--- src/rtl/inj_sweep_ctrl.sv ---
// rtl/inj_sweep_ctrl.sv - key-triggered frame-address sequencer for ICAP fault injection
// Issues single, sweep or looping injection runs with settle gap, timeout and abort.
module inj_sweep_ctrl #(
   parameter int ADDR_W      = 32,
   parameter int CNT_W       = 16,
   parameter int ADDR_STEP   = 1,
   parameter int SETTLE_CYC  = 16,
   parameter int TIMEOUT_CYC = 65535
) (
   input  logic              clk,
   input  logic              rst,
   input  logic              key,
   input  logic              abort,
   input  logic [1:0]        mode,
   input  logic [ADDR_W-1:0] base_addr,
   input  logic [CNT_W-1:0]  frame_count,
   input  logic              flag,
   output logic              en,
   output logic [ADDR_W-1:0] frameaddr,
   output logic              busy,
   output logic              done,
   output logic              err_timeout,
   output logic [CNT_W-1:0]  inj_count,
   output logic [CNT_W-1:0]  pass_count
);
   localparam int TMR_MAX = (TIMEOUT_CYC > SETTLE_CYC) ? TIMEOUT_CYC : SETTLE_CYC;
   localparam int TMR_W   = (TMR_MAX < 2) ? 1 : $clog2(TMR_MAX);
   localparam logic [TMR_W-1:0] TO_LAST = TMR_W'(TIMEOUT_CYC - 1);
   localparam logic [TMR_W-1:0] ST_LAST = TMR_W'(SETTLE_CYC - 1);

   typedef enum logic [2:0] {
      S_IDLE, S_ISSUE, S_WAIT, S_SETTLE, S_NEXT, S_DONE
   } state_t;

   state_t              state_q, state_d;
   logic                key_s1_q, key_s1_d, key_s2_q, key_s2_d, key_prev_q, key_prev_d;
   logic                start_q, start_d;
   logic                loop_q, loop_d;
   logic [ADDR_W-1:0]   base_q, base_d;
   logic [CNT_W-1:0]    cnt_q, cnt_d, idx_q, idx_d;
   logic [TMR_W-1:0]    tmr_q, tmr_d;
   logic                en_q, en_d, busy_q, busy_d, done_q, done_d, err_q, err_d;
   logic [ADDR_W-1:0]   frameaddr_q, frameaddr_d;
   logic [CNT_W-1:0]    inj_q, inj_d, pass_q, pass_d;

   function automatic logic [CNT_W-1:0] sat_inc(input logic [CNT_W-1:0] v);
      return (&v) ? v : v + 1'b1;
   endfunction

   always_comb begin
      key_s1_d   = key;
      key_s2_d   = key_s1_q;
      key_prev_d = key_s2_q;
      start_d    = key_s2_q & ~key_prev_q;
      state_d    = state_q;
      loop_d     = loop_q;
      base_d     = base_q;
      cnt_d      = cnt_q;
      idx_d      = idx_q;
      tmr_d      = tmr_q;
      err_d      = err_q;
      inj_d      = inj_q;
      pass_d     = pass_q;
      case (state_q)
         S_IDLE: begin
            if (start_q) begin
               loop_d  = (mode == 2'd2);
               base_d  = base_addr;
               cnt_d   = (mode == 2'd1 || mode == 2'd2) ? frame_count : CNT_W'(1);
               idx_d   = '0;
               inj_d   = '0;
               pass_d  = '0;
               err_d   = 1'b0;
               state_d = (cnt_d == '0) ? S_DONE : S_ISSUE;
            end
         end
         S_ISSUE: begin
            tmr_d   = '0;
            state_d = abort ? S_DONE : S_WAIT;
         end
         S_WAIT: begin
            // A flag on the final timeout cycle still counts as success.
            if (flag) begin
               inj_d   = sat_inc(inj_q);
               tmr_d   = '0;
               state_d = (SETTLE_CYC == 0) ? S_NEXT : S_SETTLE;
            end else if (tmr_q == TO_LAST) begin
               err_d   = 1'b1;
               state_d = S_DONE;
            end else begin
               tmr_d = tmr_q + 1'b1;
            end
            if (abort) state_d = S_DONE;
         end
         S_SETTLE: begin
            if (abort) state_d = S_DONE;
            else if (tmr_q == ST_LAST) state_d = S_NEXT;
            else tmr_d = tmr_q + 1'b1;
         end
         S_NEXT: begin
            if (abort) begin
               state_d = S_DONE;
            end else if (({1'b0, idx_q} + 1'b1) < {1'b0, cnt_q}) begin
               idx_d   = idx_q + 1'b1;
               state_d = S_ISSUE;
            end else begin
               pass_d = sat_inc(pass_q);
               if (loop_q) begin
                  idx_d   = '0;
                  state_d = S_ISSUE;
               end else begin
                  state_d = S_DONE;
               end
            end
         end
         S_DONE:  state_d = S_IDLE;
         default: state_d = S_IDLE;
      endcase
      en_d        = (state_d == S_ISSUE);
      busy_d      = (state_d != S_IDLE);
      done_d      = (state_d == S_DONE);
      frameaddr_d = frameaddr_q;
      if (state_d == S_ISSUE && state_q != S_ISSUE)
         frameaddr_d = base_d + ADDR_W'(idx_d) * ADDR_W'(ADDR_STEP);
   end

   always_ff @(posedge clk or posedge rst) begin
      if (rst) begin
         state_q     <= S_IDLE;
         key_s1_q    <= 1'b0;
         key_s2_q    <= 1'b0;
         key_prev_q  <= 1'b0;
         start_q     <= 1'b0;
         loop_q      <= 1'b0;
         base_q      <= '0;
         cnt_q       <= '0;
         idx_q       <= '0;
         tmr_q       <= '0;
         en_q        <= 1'b0;
         busy_q      <= 1'b0;
         done_q      <= 1'b0;
         err_q       <= 1'b0;
         frameaddr_q <= '0;
         inj_q       <= '0;
         pass_q      <= '0;
      end else begin
         state_q     <= state_d;
         key_s1_q    <= key_s1_d;
         key_s2_q    <= key_s2_d;
         key_prev_q  <= key_prev_d;
         start_q     <= start_d;
         loop_q      <= loop_d;
         base_q      <= base_d;
         cnt_q       <= cnt_d;
         idx_q       <= idx_d;
         tmr_q       <= tmr_d;
         en_q        <= en_d;
         busy_q      <= busy_d;
         done_q      <= done_d;
         err_q       <= err_d;
         frameaddr_q <= frameaddr_d;
         inj_q       <= inj_d;
         pass_q      <= pass_d;
      end
   end

   assign en          = en_q;
   assign frameaddr   = frameaddr_q;
   assign busy        = busy_q;
   assign done        = done_q;
   assign err_timeout = err_q;
   assign inj_count   = inj_q;
   assign pass_count  = pass_q;
endmodule

--- config.mk ---
export PLATFORM = asap7
export DESIGN_NAME = inj_sweep_ctrl
export DESIGN_NICKNAME = d
export VERILOG_FILES = /design/src/rtl/inj_sweep_ctrl.sv
export SDC_FILE = /design/constraint.sdc
export NUM_CORES = 1
export LEC_CHECK = 0
export ABC_AREA = 0
export ABC_CLOCK_PERIOD_IN_PS = 940
export BUFFER_PORTS_ARGS = -buffer_cell BUFx3_ASAP7_75t_R
export CORE_MARGIN = 1
export CORE_UTILIZATION = 55
export CORNER = TC
export CTS_BUF_LIST = BUFx8_ASAP7_75t_R
export DETAILED_ROUTE_END_ITERATION = 10
export PLACE_DENSITY_LB_ADDON = 0.15
export SYNTH_ARGS = -nofsm -noshare
export SYNTH_HDL_FRONTEND = slang
export SYNTH_SLANG_ARGS = --single-unit
--- constraint.sdc ---
# times in ps, capacitances in fF
create_clock -name clk -period 940 [get_ports clk]
set_clock_uncertainty 10 [all_clocks]
set_input_delay 47 -clock clk [delete_from_list [all_inputs] [get_ports clk]]
set_output_delay 47 -clock clk [all_outputs]
set_load 1 [all_outputs]
Word-level counts from Yosys, hierarchy flattened
Cells that the tools add are included.

word-level totals
  flip-flop bits (word level) = 156
  output and inout port bits = 68
  word-level logic and storage cells = 100

operators by class
  bitwise logic cells = 2
  reductions and logical operators = 15
  add/subtract/negate cells = 6
  eq/ne operators = 22
  order comparisons = 1
  mux-type cells = 37

operators with widths
  kind                                                   count
  2-to-1 mux 16 bit                                      15
  one-hot mux 16 bit (2 select lines)                    3
  adder 16 x 1 -> 16 bit (second input constant)         4
  2-to-1 mux 32 bit                                      2
  one-hot mux 16 bit (3 select lines)                    1
  2-to-1 mux 3 bit                                       11
  adder 32 x 16 -> 32 bit                                1
  AND reduction 16 bit                                   2
  inequality test 2 bit (second input constant)          10
  adder 16 x 1 -> 17 bit (second input constant)         1
  less-than comparator 17 x 16 -> 1 bit                  1
  equality test 16 bit (second input constant)           1
  equality test 16 x 4 -> 1 bit (second input constant)  1
  zero test 16 bit                                       1
  one-hot mux 3 bit (5 select lines)                     1
  AND reduction 4 bit                                    3
  equality test 3 x 1 -> 1 bit (second input constant)   2
  equality test 3 x 2 -> 1 bit (second input constant)   2
  equality test 3 bit (second input constant)            2
  nonzero test 3 bit                                     2
  AND reduction 5 bit                                    1
  nonzero test 2 bit                                     2
  zero test 3 bit                                        1
  2-to-1 mux 1 bit                                       3
  10 further kinds                                       10

Longest topological paths before layout
Gate-level depths: netlist (run 1).

  depth after elaboration = 9
  depth in mapped cells = 21

Least setup slack after synthesis (run 1)
OpenSTA, ideal clock, no wires.

  kind = reg-to-reg
  start = reg idx_q[9]
  end = reg frameaddr_q[20] (netlist: frameaddr[20])
  required time = 911.2 ps
  stages on the path, launching flop included = 20
  clock period less this slack = 741.8 ps
  path slack = 198.2 ps
  data arrival time = 713.0 ps
  cell sequence = DFFASRHQNx1 -> OR4x1 -> OR5x1 -> OA211x2 -> OR3x1 -> OR4x2 -> NOR3x2 -> AO211x2 -> AO221x1 -> BUFx3 -> AND2x2 -> FAx1 -> INVx1 -> AO31x2 -> AO211x2 -> AND4x2 -> AO211x2 -> AND4x1 -> XOR2x1 -> AO21x2

RTL lines
  item                                   RTL line  text
  start: declaration                     40        logic [CNT_W-1:0] cnt_q, cnt_d, idx_q, idx_d;
  start signal: assignment               155       idx_q <= idx_d;
  adder 16 x 1 -> 17 bit                 103       end else if (({1'b0, idx_q} + 1'b1) < {1'b0, cnt_q}) begin
  less-than comparator 17 x 16 -> 1 bit  103
  2-to-1 mux 16 bit                      103
  2-to-1 mux 16 bit                      101       if (abort) begin
  one-hot mux 16 bit (2 select lines)    64        case (state_q)
  net idx_d[0]                           40
  adder 32 x 16 -> 32 bit                124       frameaddr_d = base_d + ADDR_W'(idx_d) * ADDR_W'(ADDR_STEP);
  end signal: assignment                 161       frameaddr_q <= frameaddr_d;
  end: declaration                       43        logic [ADDR_W-1:0] frameaddr_q, frameaddr_d;

The timed path passes the listed nets, and every way through them passes these cells.
A chain may end at the register's enable or synchronous reset.

Worst setup path after layout (run 1)
  start = reg idx_q[1]
  end = reg frameaddr_q[20] (netlist: frameaddr[20])

on the way
  longest elaborated chain between the ends = 7

ends and longest elaborated chain
  item
  parallel branches: the longest is 7 deep, another holds adder 32 x 16 -> 32 bit

Parallel ways; which one is timed is not known.

==> results of run 1 <==
## cell usage in the layout (no fill, tap or decap), drive strengths merged
master and n:
OR3 49, XNOR2 38, AOI211 11, NAND2 59
TIEHI 156, OR4 27, AOI221 4, FA 1
AOI21 10, AND4 17, OA22 1, AO221 10
AO211 10, BUF 173, NOR3 5, INV 153
AO21 93, AND5 7, DFFASRHQN 156, OR2 37
MAJ 7, AO31 6, OA33 1, AOI22 4
AND3 64, AND2 62, AO32 14, XOR2 24
OAI21 24, OA21 45, OAI22 2, OA31 3
NOR2 54, AO22 24, OR5 8, NAND3 4
OA211 28, AO33 1
## worst max path at each step
stage / endpoint
finish: frameaddr[20]$_DFFE_PP0P_
global route: frameaddr[20]$_DFFE_PP0P_
CTS: frameaddr[20]$_DFFE_PP0P_
detailed placement: frameaddr[20]$_DFFE_PP0P_
global placement: frameaddr[20]$_DFFE_PP0P_
floorplan: frameaddr[20]$_DFFE_PP0P_
## layout make-up
type	instances	area share (%)
Clock buffer	18	1.797
Clock inverter	13	0.5324
Inverter	140	3.519
Multi-Input combinational cell	754	46.89
Sequential cell	156	33.74
Tap cell	122	2.030
Tie cell	156	3.893
Timing Repair Buffer	155	7.603
## routing by layer
metal	GRT usage, %	wire length, um
M7	0	0
M6	0	0
M5	2.828	85
M4	2.333	293
M3	23.87	1648
M2	25.90	1173
## repair_timing
| action | CTS | global route |
|---|---|---|
| gates resized for setup | 0 | 0 |
| hold buffers | 26 | 2 |
| setup buffers | 0 | 0 |
| hold endpoints to repair | 28 | 2 |
## through the flow
step | utilization, % | power [mW] | setup slack, ps | cells
after global placement | 61.75 | 0.9057 | 160.5 | 1455
final | 63.99 | 1.056 | 143.5 | 1514
after floorplan | - | 0.8380 | 198.2 | 1279
after CTS | 63.93 | 1.057 | 147.5 | 1512
after global routing | 63.99 | 1.096 | 124.3 | 1514
after detailed placement | 61.75 | 0.9114 | 152.7 | 1455
## power by group through the flow
stage	Clock, mW	Combinational (mW)	Sequential [mW]
2_1_floorplan	0	0.528	0.310
3_3_place_gp	0	0.580	0.325
3_5_place_dp	0	0.585	0.326
4_1_cts	0.146	0.589	0.322
5_1_grt	0.151	0.618	0.327
6_report	0.144	0.590	0.323
## critical path: cells and delay by family, from the launching register on
family                     cells  cell delay (ps)
and+or+nand+nor                8              360
AOI/OAI and AO/OA              7              248
DFF                            1               87
adders and majority gates      1               23
xor gates and xnor gates       1               23
buffers and inverters          1               17
## cell families (layout without fill, tap and decap cells)
group,Yosys count,count (layout),synth area share [%]
and+or+nand+nor,393,393,23.73
AOI/OAI and AO/OA,291,291,22.65
buffers and inverters,213,326,7.710
DFF,156,156,38.61
xor gates and xnor gates,62,62,6.539
adders and majority gates,8,8,0.7329
other,1,156,0.02856
## sequential cells by signal (all words and copies together) (netlist names)
register and count:
inj_count 16, key_prev_q 1, key_s1_q 1, loop_q 1, en 1, idx_q 16
busy 1, key_prev_d 1, base_q 32, tmr_q 16, cnt_q 16, pass_count 16
err_timeout 1, state_q 3, start_q 1, frameaddr 32, done 1
==> summary.txt, run 1 <==
Slowest stage cell on the critical path = DFFASRHQNx1
Top FF cell, synth = DFFASRHQNx1
Post-synth top area share = 38.61%
Insertion delay of the later-clocked pin in the worst-skew pair = 67 ps
Final setup violating endpoints = 0
Startpoint types = register
Largest cells by area after synthesis = DFFASRHQNx1 (39%), AO21x1 (5.1%), INVx1 (4.0%), XNOR2x2 (3.9%), AND3x1 (3.7%)
Cell area after layout = 175.3 um^2
Area delta synth->final = 14.43%
Cell area reported after detailed placement = 169.2 um^2
Status = completed
Num Clock Sinks = 156
Proportion of power drawn by combinational gates = 55.8%
Static Leakage = 131.2 nW
Final period util = 84.74%
Sequential cell area = 59.14 um^2
Vias in the first global route = 10026
Most frequent cell on the critical path = AO211x2
Power density over the cells = 6026 nW/um^2
Hold Vio Cnt, Final = 0
Cell depth of the worst flop-to-flop path = 18
Count of unique library cells instantiated by Yosys = 47
Setup repair after global routing missed its margin = false
Fin crit period = 796.5 ps
TritonCTS Buffers = 17
Type of the tightest min-delay check = in2async
Average vias per placed instance = 7.394
Summed negative setup slack over all endpoints = 0 ps
Area of the multi-input gates = 82.19 um^2
Area of the die = 349.2 um^2
Row Count = 61
Inserted Diodes = 0
Slew @ Worst Pin = 233.6 ps
CP Cell Sequence = OR4x2 -> OR2x2 -> OA211x2 -> OR3x1 -> OR4x2 -> NOR3x2 -> AO211x2 -> AO221x1 -> AND2x2 -> FAx1 -> INVx1 -> AO31x2 -> AO211x2 -> AND4x2 -> AO211x2 -> AND4x1 -> XOR2x1 -> AO21x2
Internal Pwr Total = 0.6189 mW
Worst EP required = 977 ps
Synthesis Warnings = 1
Maximum achievable frequency = 1.255 GHz
Detailed-router iteration count before antenna repair = 4
Fraction of power consumed by sequential logic = 30.6%
Launching element of the worst setup path = idx_q[1]$_DFF_PP0_
Placer's final routability congestion estimate = 0.6273
Maximum number of pins on one net before global-route repair = 84
Critical path's largest stage delay = 87 ps
Drt drc = 0
Initial DRC count = 236
Max-slew headroom at the worst pin = 27.01%
Sequential area share after synthesis = 38.61%
Number of port buffers = 122
TritonCTS clock tree = done
GR Overflow Total = 0
First-pass GRT wire length = 5076 um
DPL Wire Length = 2421 um
Clock slew at the register clock pins of the worst setup and hold paths = 18 ps
Worst IR Drop VDD = 3823 uV
Final Max Tran Viols = 0
Tot GR Track Use = 11.25%
Crit path max fanout = 16
Average wire per standard cell = 2.114 um
Net switching fraction of the power = 41.39%
Maximum level of the CTS H-tree = 4
Detailed-route wire length = 3200 um
Critical R2R Capture = frameaddr[20]$_DFFE_PP0P_
Crit Path Category = reg2reg
Flip-flop and latch count after synthesis = 156
WHS = 2.840 ps
Largest buffer count on any clock path = 2
Layout cell share with drive strength beyond 1 = 32.47%
Cell taking the most area after synthesis = DFFASRHQNx1
R2r startpoint = idx_q[1]$_DFF_PP0_
Core Footprint = 273.9 um^2
Synthesized cell area = 153.2 um^2
Element type at the critical path end = register
Starting density of the core = 55.92%
Clock network fraction of design power = 13.6%
Final-layout fill cell count = 1464
Ranking of synthesized cells by instance count = DFFASRHQNx1 (156), INVx1 (140), AO21x1 (89)
Average size of a mapped cell = 0.1363 um^2
Data arrival, critical path = 834 ps
Height of the die = 18.69 um
Fraction of registers with async set or reset after synthesis = 100.0%
Maximum Capacitance Violations = 0
Final net count = 1436
Final ANT Viol Nets = 0
Post-synthesis cell count = 1124
NetSw = 0.4372 mW
Top Ports = 123
Most common cell in the netlist = DFFASRHQNx1
CTS Root Cell = BUFx8
Width of the chip = 18.69 um
Via count of the routed design = 11195
Flop2flop setup slack = 143 ps
(Power assumes the default switching activity.)
==> inputs of run 2 (changes only) <==
ABC_CLOCK_PERIOD_IN_PS = 690   (was 940)
clock period = 690 ps   (was 940 ps; I/O delays follow)
==> summary.txt, run 2 (synthesis results as in run 1) <==
Hold Vio Cnt, Final = 0
Setup repair after global routing missed its margin = true
Via count of the routed design = 11732
Vias in the first global route = 10548
Sequential cell area = 59.14 um^2
Placer's final routability congestion estimate = 0.6217
Type of the tightest min-delay check = in2reg
Area delta synth->final = 21.53%
Most common library cell in the layout ignoring fill and taps = BUFx3
Final ANT Viol Nets = 0
Static Leakage = 149.9 nW
Fin crit period = 688.3 ps
GR Overflow Total = 0
Height of the die = 18.69 um
Final Max Tran Viols = 0
Row Count = 61
Average wire per standard cell = 2.084 um
WHS = 3.855 ps
Initial DRC count = 270
Slew @ Worst Pin = 224.9 ps
Element type at the critical path end = register
Maximum number of pins on one net before global-route repair = 93
Drt drc = 0
M4 routed wirelength = 339 um
Core Footprint = 273.9 um^2
Width of the chip = 18.69 um
Length of routed wiring on M2 = 1224 um
Detailed-router iteration count before antenna repair = 4
Max-slew headroom at the worst pin = 29.71%
Num Clock Sinks = 156
Detailed-route wire length = 3397 um
Data arrival, critical path = 724 ps
Clock slew at the register clock pins of the worst setup and hold paths = 18 ps
DPL Wire Length = 2610 um
Worst slack after detailed placement = 2.399 ps
Maximum level of the CTS H-tree = 4
Worst IR Drop VDD = 5643 uV
Worst EP required = 725 ps
Top routing layer in use = M7
Insertion delay of the later-clocked pin in the worst-skew pair = 66 ps
Final setup violating endpoints = 0
Largest buffer count on any clock path = 2
Power density over the cells = 8245 nW/um^2
Crit path max fanout = 6
Top Ports = 123
Average vias per placed instance = 7.198
Final net count = 1551
CTS Root Cell = BUFx8
Slack of the critical path = 1.653 ps
TritonCTS clock tree = done
Post-layout total power = 1.535 mW
Inserted Diodes = 0
Maximum achievable frequency = 1.453 GHz
Final-layout fill cell count = 1502
Startpoint types = register
Summed negative setup slack over all endpoints = 0 ps
M3 wire length = 1747 um
Crit Path Category = reg2reg
Area of the multi-input gates = 82.65 um^2
First-pass GRT wire length = 5282 um
TritonCTS Buffers = 17
Area of the die = 349.2 um^2
Final period util = 99.76%
Layout cell share with drive strength beyond 1 = 38.20%
Maximum Capacitance Violations = 0
Most frequent cells in the layout = BUFx3 (198), DFFASRHQNx1 (156), TIEHIx1 (156), INVx1 (140), AO21x1 (89)
Number of port buffers = 122
Starting density of the core = 55.92%
Status = completed
Tot GR Track Use = 11.82%
run 2: changes by cell type in the layout (fill, tap and decap cells not counted), moves of 2 or more:
cell    change
OR3x1       -3
INVx4       +2
BUFx6f      +5
AO22x1      -2
AO22x2      +2
BUFx3      +74
OR3x2       +3
INVx2       -4
BUFx2      +36
run 2: worst max-delay path, stage by stage, from the launching register on:
cell	delay [ps]
DFFASRHQNx1	62
OR4x2	62
BUFx3	27
OR3x1	35
XNOR2x2	30
OA211x2	36
AO22x2	29
AO22x2	30
BUFx6f	19
AO21x1	23
OA211x2	34
OR2x2	30
FAx1	30
INVx1	15
AO31x2	26
AO211x2	24
AND4x2	21
BUFx3	22
AOI21x1	16
OAI21x1	25
XOR2x2	42
OA21x2	20
run 2: worst paths after layout:
path,start,to,slack (ps),cells after the start
max,idx_q[1]$_DFF_PP0_,frameaddr[14]$_DFFE_PP0P_,2,21
min,base_addr[17],base_q[17]$_DFF_PP0_,4,3
max reg2reg,idx_q[1]$_DFF_PP0_,frameaddr[14]$_DFFE_PP0P_,2,21
min reg2reg,key_s1_q$_DFF_PP0_,key_prev_d$_DFF_PP0_,34,1
max in group asynchronous,rst,inj_count[11]$_DFFE_PP0P_,497,4
min in group asynchronous,rst,frameaddr[2]$_DFFE_PP0P_,14,3
run 2: timing repair:
action / CTS / global route
setup buffers: 2 / 3
hold endpoints to repair: 44 / 2
gates resized for setup: 1 / 7
endpoints found under the setup margin: 2 / 14
pin swaps: 3 / 23
hold buffers: 62 / 2
run 2: report_power, final:
group	internal, mW	switching [mW]	total [mW]	leakage, nW
clock	0.102	0.106	0.208	5.84
sequential	0.356	0.0749	0.431	25.0
combinational	0.452	0.443	0.895	119
total	0.911	0.624	1.53	150
run 2: cell type report:
type / instances / area share, %
Clock inverter: 13 / 0.7206
Timing Repair Buffer: 270 / 12.44
Tie cell: 156 / 3.665
Tap cell: 122 / 1.911
Multi-Input combinational cell: 754 / 44.40
Clock buffer: 19 / 1.786
Inverter: 140 / 3.313
Sequential cell: 156 / 31.77
run 2: metrics by stage:
step                      instance area (um^2)  cells  utilization, %
after floorplan                          160.1   1279               -
after global placement                   176.0   1529           64.26
after detailed placement                 176.0   1529           64.26
after CTS                                185.5   1625           67.73
after global routing                     186.2   1630           67.96
final                                    186.2   1630           67.96
run 2: layer usage:
metal	global-route usage (%)	vias to the layer above
M1	-	4447
M5	2.416	2
M4	2.945	87
M2	27.14	6470
M3	25.07	724
M7	0.03258	-
M6	0.1605	2
==> inputs of run 3 (changes only) <==
CORE_ASPECT_RATIO = 1.1   (was unset)
==> summary.txt, run 3 (synthesis results as in run 1) <==
Status = finished with violations
Violated checks = setup timing
Hold Vio Cnt, Final = 0
CTS Root Cell = BUFx8
Fin crit period = 691.0 ps
Critical path's largest stage delay = 61 ps
Insertion delay of the later-clocked pin in the worst-skew pair = 66 ps
Vias in the first global route = 10722
Final Non-Filler Cells = 1638
Detailed-router iteration count before antenna repair = 4
DPL Wire Length = 2561 um
Startpoint types = register
CP Cell Sequence = OR4x2 -> BUFx6f -> OR3x1 -> XNOR2x2 -> OA211x2 -> AO22x1 -> BUFx3 -> AOI21x1 -> OA21x2 -> AO221x1 -> AND2x4 -> FAx1 -> INVx1 -> AO31x2 -> AO211x2 -> AND4x2 -> AO211x2 -> BUFx6f -> AO31x2 -> AND3x1 -> AO21x1
Maximum number of pins on one net before global-route repair = 84
Core Footprint = 274.3 um^2
Type of the tightest min-delay check = in2reg
Placer's final routability congestion estimate = 0.6095
Slack of the critical path = -1.023 ps
Flop2flop setup slack = -1 ps
First-pass GRT wire length = 5246 um
Slowest stage cell on the critical path = DFFASRHQNx1
Layout cell share with drive strength beyond 1 = 38.15%
Hold Startpoint = base_addr[8]
Share of the core filled with cells in the final layout = 67.86%
WHS = 4.079 ps
Inserted Diodes = 0
Worst slack after detailed placement = -7.578 ps
Area delta synth->final = 21.53%
GR Overflow Total = 0
Element type at the critical path end = register
Crit path max fanout = 9
Min-Delay Endpoint = base_q[8]$_DFF_PP0_
Slew @ Worst Pin = 265.2 ps
Critical R2R Capture = frameaddr[17]$_DFFE_PP0P_
Launching element of the worst setup path = idx_q[3]$_DFF_PP0_
Average wire per standard cell = 2.027 um
Summed negative setup slack over all endpoints = -1.085 ps
Cell depth of the worst flop-to-flop path = 21
Starting density of the core = 55.84%
TritonCTS clock tree = done
Number of port buffers = 122
DP Cell Count = 1533
R2r startpoint = idx_q[3]$_DFF_PP0_
Drt drc = 0
Initial DRC count = 261
Crit Path Category = reg2reg
Most frequent cells in the layout = BUFx3 (197), DFFASRHQNx1 (156), TIEHIx1 (156), INVx1 (141), AO21x1 (89)
Tot GR Track Use = 11.47%
Number of cells traversed by the worst hold path = 4
Cell area reported after detailed placement = 175.9 um^2
Power density over the cells = 8185 nW/um^2
Area of the die = 349.3 um^2
Final setup violating endpoints = 2
Final ANT Viol Nets = 0
Row Count = 64
Average vias per placed instance = 7.220
Via count of the routed design = 11827
Final Max Tran Viols = 0
Worst IR Drop VDD = 4009 uV
Clock slew at the register clock pins of the worst setup and hold paths = 18 ps
Maximum Capacitance Violations = 0
Setup repair after global routing missed its margin = true
Max-slew headroom at the worst pin = 17.12%
Largest buffer count on any clock path = 2
Maximum level of the CTS H-tree = 4
Maximum achievable frequency = 1.447 GHz
Final net count = 1553
Final period util = 100.1%
Static Leakage = 150.3 nW
Num Clock Sinks = 156
TritonCTS Buffers = 17
Data arrival, critical path = 727 ps
Detailed-route wire length = 3320 um
Worst EP required = 726 ps
Cell area after layout = 186.2 um^2
Top Ports = 123
Height of the die = 19.50 um
Most common library cell in the layout ignoring fill and taps = BUFx3
Post-layout total power = 1.524 mW
Width of the chip = 17.91 um
run 3: cell count changes in the layout (fill, tap and decap cells not counted), moves of 2 or more:
cell / delta
INVx2: +2
OR3x2: -2
AO32x2: +2
INVx3: -2
OR3x1: +2
AO32x1: -2
BUFx6f: +2
run 3: repair_timing:
item                                   CTS  global route
hold buffers                            63             2
setup buffers                            6             2
endpoints found under the hold margin   58             3
pin swaps                                6             7
setup endpoints to repair                9            20
gates resized for setup                  3             6
run 3: where the power goes:
part | switching, mW | internal [mW] | total (mW)
sequential | 0.0742 | 0.356 | 0.431
combinational | 0.440 | 0.448 | 0.888
clock | 0.101 | 0.104 | 0.205
run 3: worst max-delay path by stage:
stage	to	slack (ps)
CTS	frameaddr[22]$_DFFE_PP0P_	0.05
global route	frameaddr[17]$_DFFE_PP0P_	-15
finish	frameaddr[17]$_DFFE_PP0P_	-1
detailed placement	frameaddr[20]$_DFFE_PP0P_	-8
global placement	frameaddr[20]$_DFFE_PP0P_	-0.6
floorplan	frameaddr[20]$_DFFE_PP0P_	-39
run 3: per-layer routing:
metal	track usage, %	vias to the layer above	part of all wire, %	routed length (um)
M1	-	4454	-	-
M2	25.23	6560	34	1144
M3	25.07	739	54	1779
M4	2.793	74	9.4	311
M5	2.552	0	2.6	85
M6	0	0	0	0
M7	0	-	0	0
run 3: final cells by class:
type / instances / area, um^2
inverter: 140 / 6.167
multi-input combinational: 754 / 82.49
fill: 1540 / 88.18
tap: 128 / 3.732
clock buffer: 20 / 3.499
timing repair buffer: 272 / 23.43
tie: 156 / 6.823
sequential: 156 / 59.14
clock inverter: 12 / 0.8748
run 3: critical path, delay by kind of cell (launching register included):
kind / cells / cell delay [ps]
AND/OR/NAND/NOR: 5 / 179
adder cells (fa/ha/maj): 1 / 21
buffers and inverters: 4 / 90
flip-flops: 1 / 61
AO/OA/AOI/OAI: 10 / 272
XOR/XNOR: 1 / 32
